===== config.mk =====
export PLATFORM = ihp-sg13g2
export DESIGN_NAME = fetch_stage
export DESIGN_NICKNAME = d
export VERILOG_FILES = /design/src/rtl/fetch_stage.sv
export SDC_FILE = /design/constraint.sdc
export NUM_CORES = 1
export LEC_CHECK = 0
export ABC_AREA = 1
export BUFFER_PORTS_ARGS = -buffer_cell sg13g2_buf_2
export CAP_MARGIN = 20
export CORE_MARGIN = 20
export CORE_UTILIZATION = 59
export CTS_CLUSTER_DIAMETER = 40
export DETAILED_ROUTE_END_ITERATION = 8
export PLACE_DENSITY = 0.85
export REMOVE_ABC_BUFFERS = 1
export SLEW_MARGIN = 10
export SYNTH_ARGS = -nofsm -noshare
export SYNTH_HDL_FRONTEND = slang
export SYNTH_SLANG_ARGS = --single-unit
export TNS_END_PERCENT = 1

===== constraint.sdc =====
create_clock -name clk -period 4.4 [get_ports clk]
set_clock_uncertainty 0.1 [all_clocks]
set_input_delay 0.22 -clock clk [delete_from_list [all_inputs] [get_ports clk]]
set_output_delay 0.22 -clock clk [all_outputs]
set_load 0.01 [all_outputs]

===== src/rtl/fetch_stage.sv =====
// fetch_stage: instruction-fetch stage plus IF/ID pipeline register.
//   Issues word-aligned reads to a synchronous instruction memory with a
//   fixed 1-cycle read latency. During a stall, a 1-entry skid buffer catches
//   the response that is already in flight. A flush redirects fetch to
//   br_target in the same cycle and squashes the wrong-path instruction.
// Optional feature macro: FETCH_PERF_EN (stall/flush performance counters;
//   when undefined the perf ports are present and read as zero).
// Ports:
//   clk, rst_n         clock, asynchronous active-low reset
//   load_stall         hold IF/ID, throttle fetch
//   flush, br_target   redirect fetch, squash IF/ID
//   imem_req/addr      read request and address (combinational)
//   imem_rdata         read data, valid one cycle after the request
//   id_valid/pc/instr  IF/ID register contents presented to decode
//   perf_stall_cycles  stall cycles not overridden by flush
//   perf_flush_count   flush cycles
module fetch_stage #(
  parameter int unsigned     XLEN      = 32,
  parameter logic [XLEN-1:0] RESET_PC  = '0,
  parameter logic [31:0]     NOP_INSTR = 32'h0000_0013
) (
  input  logic            clk,
  input  logic            rst_n,
  input  logic            load_stall,
  input  logic            flush,
  input  logic [XLEN-1:0] br_target,
  output logic            imem_req,
  output logic [XLEN-1:0] imem_addr,
  input  logic [31:0]     imem_rdata,
  output logic            id_valid,
  output logic [XLEN-1:0] id_pc,
  output logic [31:0]     id_instr,
  output logic [31:0]     perf_stall_cycles,
  output logic [31:0]     perf_flush_count
);

  localparam int unsigned ILEN = 32;

  logic [XLEN-1:0] pc_q;
  logic            inflight_q;
  logic [XLEN-1:0] inflight_pc_q;
  logic            skid_valid_q;
  logic [XLEN-1:0] skid_pc_q;
  logic [ILEN-1:0] skid_instr_q;

  // Request rule: during a stall only request if the skid can absorb the reply.
  assign imem_req  = rst_n & (flush | ~load_stall | (~skid_valid_q & ~inflight_q));
  assign imem_addr = flush ? br_target : pc_q;

  // Fetch PC and in-flight tracking.
  always_ff @(posedge clk or negedge rst_n) begin
    if (!rst_n) begin
      pc_q          <= RESET_PC;
      inflight_q    <= 1'b0;
      inflight_pc_q <= '0;
    end else begin
      inflight_q <= imem_req;
      if (imem_req) begin
        inflight_pc_q <= imem_addr;
      end
      if (flush) begin
        pc_q <= br_target + XLEN'(4);
      end else if (imem_req) begin
        pc_q <= pc_q + XLEN'(4);
      end
    end
  end

  // Skid buffer and IF/ID register; flush > load_stall > normal.
  always_ff @(posedge clk or negedge rst_n) begin
    if (!rst_n) begin
      skid_valid_q <= 1'b0;
      skid_pc_q    <= '0;
      skid_instr_q <= NOP_INSTR;
      id_valid     <= 1'b0;
      id_pc        <= '0;
      id_instr     <= NOP_INSTR;
    end else if (flush) begin
      skid_valid_q <= 1'b0;
      id_valid     <= 1'b0;
      id_instr     <= NOP_INSTR;
    end else if (load_stall) begin
      if (inflight_q) begin
        skid_valid_q <= 1'b1;
        skid_pc_q    <= inflight_pc_q;
        skid_instr_q <= imem_rdata;
      end
    end else if (skid_valid_q) begin
      // Drain the older skid entry first to keep program order.
      id_valid <= 1'b1;
      id_pc    <= skid_pc_q;
      id_instr <= skid_instr_q;
      if (inflight_q) begin
        skid_pc_q    <= inflight_pc_q;
        skid_instr_q <= imem_rdata;
      end else begin
        skid_valid_q <= 1'b0;
      end
    end else if (inflight_q) begin
      id_valid <= 1'b1;
      id_pc    <= inflight_pc_q;
      id_instr <= imem_rdata;
    end else begin
      id_valid <= 1'b0;
      id_instr <= NOP_INSTR;
    end
  end

`ifdef FETCH_PERF_EN
  logic [31:0] stall_cnt_q;
  logic [31:0] flush_cnt_q;

  // Free-running counters, wrap at 2^32.
  always_ff @(posedge clk or negedge rst_n) begin
    if (!rst_n) begin
      stall_cnt_q <= '0;
      flush_cnt_q <= '0;
    end else begin
      if (load_stall && !flush) begin
        stall_cnt_q <= stall_cnt_q + 32'd1;
      end
      if (flush) begin
        flush_cnt_q <= flush_cnt_q + 32'd1;
      end
    end
  end

  assign perf_stall_cycles = stall_cnt_q;
  assign perf_flush_count  = flush_cnt_q;
`else
  assign perf_stall_cycles = 32'h0;
  assign perf_flush_count  = 32'h0;
`endif

endmodule


# --- Word-level counts from Yosys, hierarchy flattened ---
# Cells that the tools add are included.
word_totals:
  register_bits: 195
  output_inout_bits: 162
  word_cells: 49
  inputBits: 68
classes:
  n_bitwise: 8
  n_eq_ne: 2
  mux: 23
  n_addsub: 2
  reduce_logical: 5
op_table:
  columns: ["cell", "n"]
  rows:
  - ["32-bit 2-to-1 mux", 15]
  - ["32-bit by 3-bit adder with 32-bit output, second input constant", 2]
  - ["1-bit 2-to-1 mux", 8]
  - ["2-bit nonzero test", 3]
  - ["1-bit NOT", 4]
  - ["3-bit by 1-bit inequality test with 1-bit output, second input constant", 1]
  - ["3-bit AND reduction", 1]
  - ["1-bit AND", 2]
  - ["2-bit by 1-bit inequality test with 1-bit output, second input constant", 1]
  - ["1-bit bitwise OR", 2]
  - ["2-bit AND reduction", 1]

# --- Logic depth before layout (Yosys ltp) ---
logic_depth:
  depth_word: 6
  ltp_mapped: 17
  ltp_nobuf: 16

# --- Least setup slack after synthesis ---
# Ideal clock, no wire load.
synth_timing:
  kind: "input port to flip-flop"
  startpoint: "input flush"
  endpoint: "register pc_q[31]"
  stages: 17
  required_time_ns: 4.183
  path_slack_ns: 2.113
  arrival_ns: 2.070
  path_buffers: 2
  setup_ns: 0.117
  cell_sequence: "buf_16 inv_8 nand2_1 nand2_2 nand3_1 nor3_2 nand4_1 nor3_2 nand4_1 nor3_2 nand4_1 buf_4 nor3_2 nand3_1 nand2_1 nand3_1 nand2_1"
synth_via:
  elab_chain_cells: 4
  elab_cells_between_ends: 5
  classes_between: "mux (1); bitwise (3); reduce/logical (1)"
synth_lines:
  columns: ["element", "line", "rtl"]
  rows:
  - ["start, declared", "25", "input logic flush,"]
  - ["1-bit bitwise OR (2 in series)", "47", "assign imem_req = rst_n & (flush | ~load_stall | (~skid_valid_q & ~inflight_q));"]
  - ["1-bit AND", "47", null]
  - ["2-bit nonzero test (no line)", null, null]
  - ["end signal, assigned", "62", "pc_q <= br_target + XLEN'(4);"]
  - ["end signal, assigned", "64", "pc_q <= pc_q + XLEN'(4);"]
  - ["end, declared", "39", "logic [XLEN-1:0] pc_q;"]
# Several ways; a longest one is shown, not always the timed one.
# A chain may end at the register's enable or synchronous reset.

# --- Worst setup path after layout ---
# Ends and elaborated chain as after synthesis.

==> flow_summary.ini <==
[timing]
drv_fanout = 1
setup_viol = 0
slew_headroom_pct = 83.8
holdWs_ps = 21.8
max_freq_ghz = 0.331
fin_crit_sh_pct = 68.6
hold_viol_final = 0
rsz0062_at_grt = no
fin_tns_setup_ps = 0
drv_slew = 0
tightest_slew_ps = 407
fin_crit_ps = 3020

[clock_tree]
cts_buffers = 49
clock-sinks = 195
cts_hold_buf = 35
cts_max_level = 5
cts_tree = built
clock_path_buffers = 3
path_clk_slew_ps = 30
cts_resized = 0
clk_latency_ps = 370
cts-root-buf = buf_8
cts_setup_buffers = 0

[global_routing]
grt_max_degree = 17
grt.total_usage_pct = 11.2
grt_pass1_wl_mm = 55.1
grt_pass1_vias = 7787
overflow = 0
antenna_found_initial = 0

[setup_path]
arrival_ps = 3170
required_ps = 4550
slowest_delay_ps = 390
crit_fanout = 8
worstPathCellList = buf_2 -> buf_1 -> buf_1 -> nor2_1 -> nand2b_1 -> nor3_2 -> nand4_1 -> nor3_2 -> nand4_1 -> nor3_2 -> nand4_1 -> nor3_2 -> nand3_1 -> nand2_1 -> nand3_1 -> nand2_1
crit_path_end_kind = flop
crit_top_cell = nor3_2
startpoint_type = input pin
slowest_stage = nand4_1
critPathKind = in2reg

[synthesis]
yosys.area_share.simple_pct = 12.9
synth_comb_area_leader = simple AND/OR/NAND/NOR gates
syn_area_um2 = 16600
synth-main-ff-cell = dfrbpq_1
avgSynthCellArea_um2 = 16.9
synth_cell_types = 24
ys_seq_elements = 195
synthMuxAreaShare_pct = 6.89
yosys_warnings = 1
yosys-top-cells-area = dfrbpq_1 (58%), o21ai_1 (8.5%), nand2_1 (7.1%)
yosys.area.top_type = dfrbpq_1
synth_compound_area_share_pct = 12.5
yosysSeqAreaShare_pct = 57.6
synth_cells = 984
synth-xor-area-share_pct = 1.31
synth_top_area_share_pct = 57.6

[placed_design]
gp_congestion = 0.617
port_buffers = 165
hpwl_mm = 25.8
dpl.cell_count = 1199
dpl_cell_area_um2 = 18400

[run_status]
outcome = finished with violations
violations = fanout limit

[min_path]
hold_path.class = in2reg

[floorplanning]
tapcell.inserted = 0
die_y_um = 208
ios = 230
die_w_um = 208
core_um2 = 27200
die_area_um2 = 43100
num_rows = 43
start_util_pct = 60.9

[layout]
layout-drive-gt1-share_pct = 17.6
antenna_cells = 0
finish.instance_area_um2 = 20500
final_core_util_pct = 75.3
syn_to_final_growth_pct = 23.5
layoutNonFillerInstCount = 1286
nNetsFinal = 1353

[route]
firstDrtPassIters = 4
route.vias.total = 7652
wl_per_cell_um = 28.2
drcViolationCount = 0
viasPerCell = 5.95
first_iter_violations = 487
wirelength_mm = 36.2
postRouteAntennaNets = 0

[flow_run]
cap_violations = 0

[power]
leakagePower_uw = 0.590
ir_drop_uv = 2540
intPower_uw = 4160
p_per_area_nw_per_um2 = 252
netSwitchingPower_uw = 995
clkPwrFrac_pct = 31.5
seqPwrFrac_pct = 56.7
swShare_pct = 19.3
p_comb_share_pct = 11.8
power groups by stage:
| stage | clock, µW | combinational [µW] | sequential [µW] |
|---|---|---|---|
| 2_1_floorplan | 0 | 316 | 2930 |
| 3_3_place_gp | 0 | 560 | 2930 |
| 5_1_grt | 1710 | 679 | 2940 |
| 4_1_cts | 1620 | 607 | 2920 |
| 3_5_place_dp | 0 | 577 | 2930 |
| 6_report | 1630 | 611 | 2920 |
flip-flops by register name (all words and copies together), names as in the netlist:
| name | cells |
|---|---|
| skid_instr_q | 32 |
| pc_q | 32 |
| id_pc | 32 |
| id_instr | 32 |
| id_valid | 1 |
| skid_pc_q | 32 |
| inflight_pc_q | 32 |
| inflight_q | 1 |
| skid_valid_q | 1 |
synth_stat cells, types with 7 or more instances:
cell      number
a21oi_1       37
a22oi_1       29
buf_1        116
dfrbpq_1     195
inv_1         93
mux2_1        63
nand2_1      162
nand2_2        7
nand2b_1      30
nand3_1       11
nor2_1        50
o21ai_1      155
xnor2_1       15
layout by cell type (no fill, tap or decap):
cell type and count:
dlygate4sd3_1 35, a21o_1 2, nand4_1 4, buf_2 165, buf_8 33, nand2b_1 30
nand2_2 7, inv_8 1, o21ai_1 155, inv_1 96, buf_1 107, xnor2_1 15
a22oi_1 29, nor3_1 3, mux2_1 63, nor2_1 50, nor4_1 1, buf_16 16
nor2b_1 1, nand3_1 11, nand2_1 162, dfrbpq_1 195, a21oi_1 37, nor3_2 4
tielo 64
cell type report:
| class | count | area (µm²) |
|---|---|---|
| Clock inverter | 3 | 16.3 |
| Timing Repair Buffer | 307 | 2840 |
| Sequential cell | 195 | 9550 |
| Fill cell | 1081 | 6740 |
| Tie cell | 64 | 464 |
| Clock buffer | 49 | 1500 |
| Multi-Input combinational cell | 574 | 5590 |
| Inverter | 94 | 524 |
path summary, 6_finish.rpt:
check / cells after the start / from / endpoint / slack (ps)
min reg2reg: 2 / inflight_pc_q[30] / inflight_pc_q[30] / 190
max: 16 / flush / pc_q[31] / 1380
min in group asynchronous: 2 / rst_n / id_pc[30] / 330
max reg2reg: 14 / pc_q[2] / pc_q[31] / 1490
min: 4 / br_target[2] / pc_q[2] / 20
max in group asynchronous: 8 / rst_n / skid_instr_q[16] / 2340
metal layers:
metal	part of all wire [%]	track usage (%)	up-vias	wire length (µm)
Metal5	0	0	-	0
Metal4	3.8	0.301	0	1390
Metal3	43	17.0	245	15700
Metal2	53	28.7	3566	19200
Metal1	-	-	3841	-
cells by family after synthesis:
kind of cell    after synthesis
xor+xnor                     15
buf+inv                     214
compound gates              223
mux                          63
simple gates                273
flops                       195
other cells                   1
through the flow:
| stage | total power, µW | setup slack [ps] |
|---|---|---|
| CTS | 5150 | 1420 |
| finish | 5160 | 1380 |
| floorplan | 3250 | -172 |
| global placement | 3490 | 1210 |
| global route | 5330 | 1070 |
| detailed placement | 3510 | 1090 |
critical path: cells and delay by family:
family / cells / cell delay (ps)
simple gates: 13 / 2450
buf+inv: 3 / 510
(Power assumes the default switching activity.)
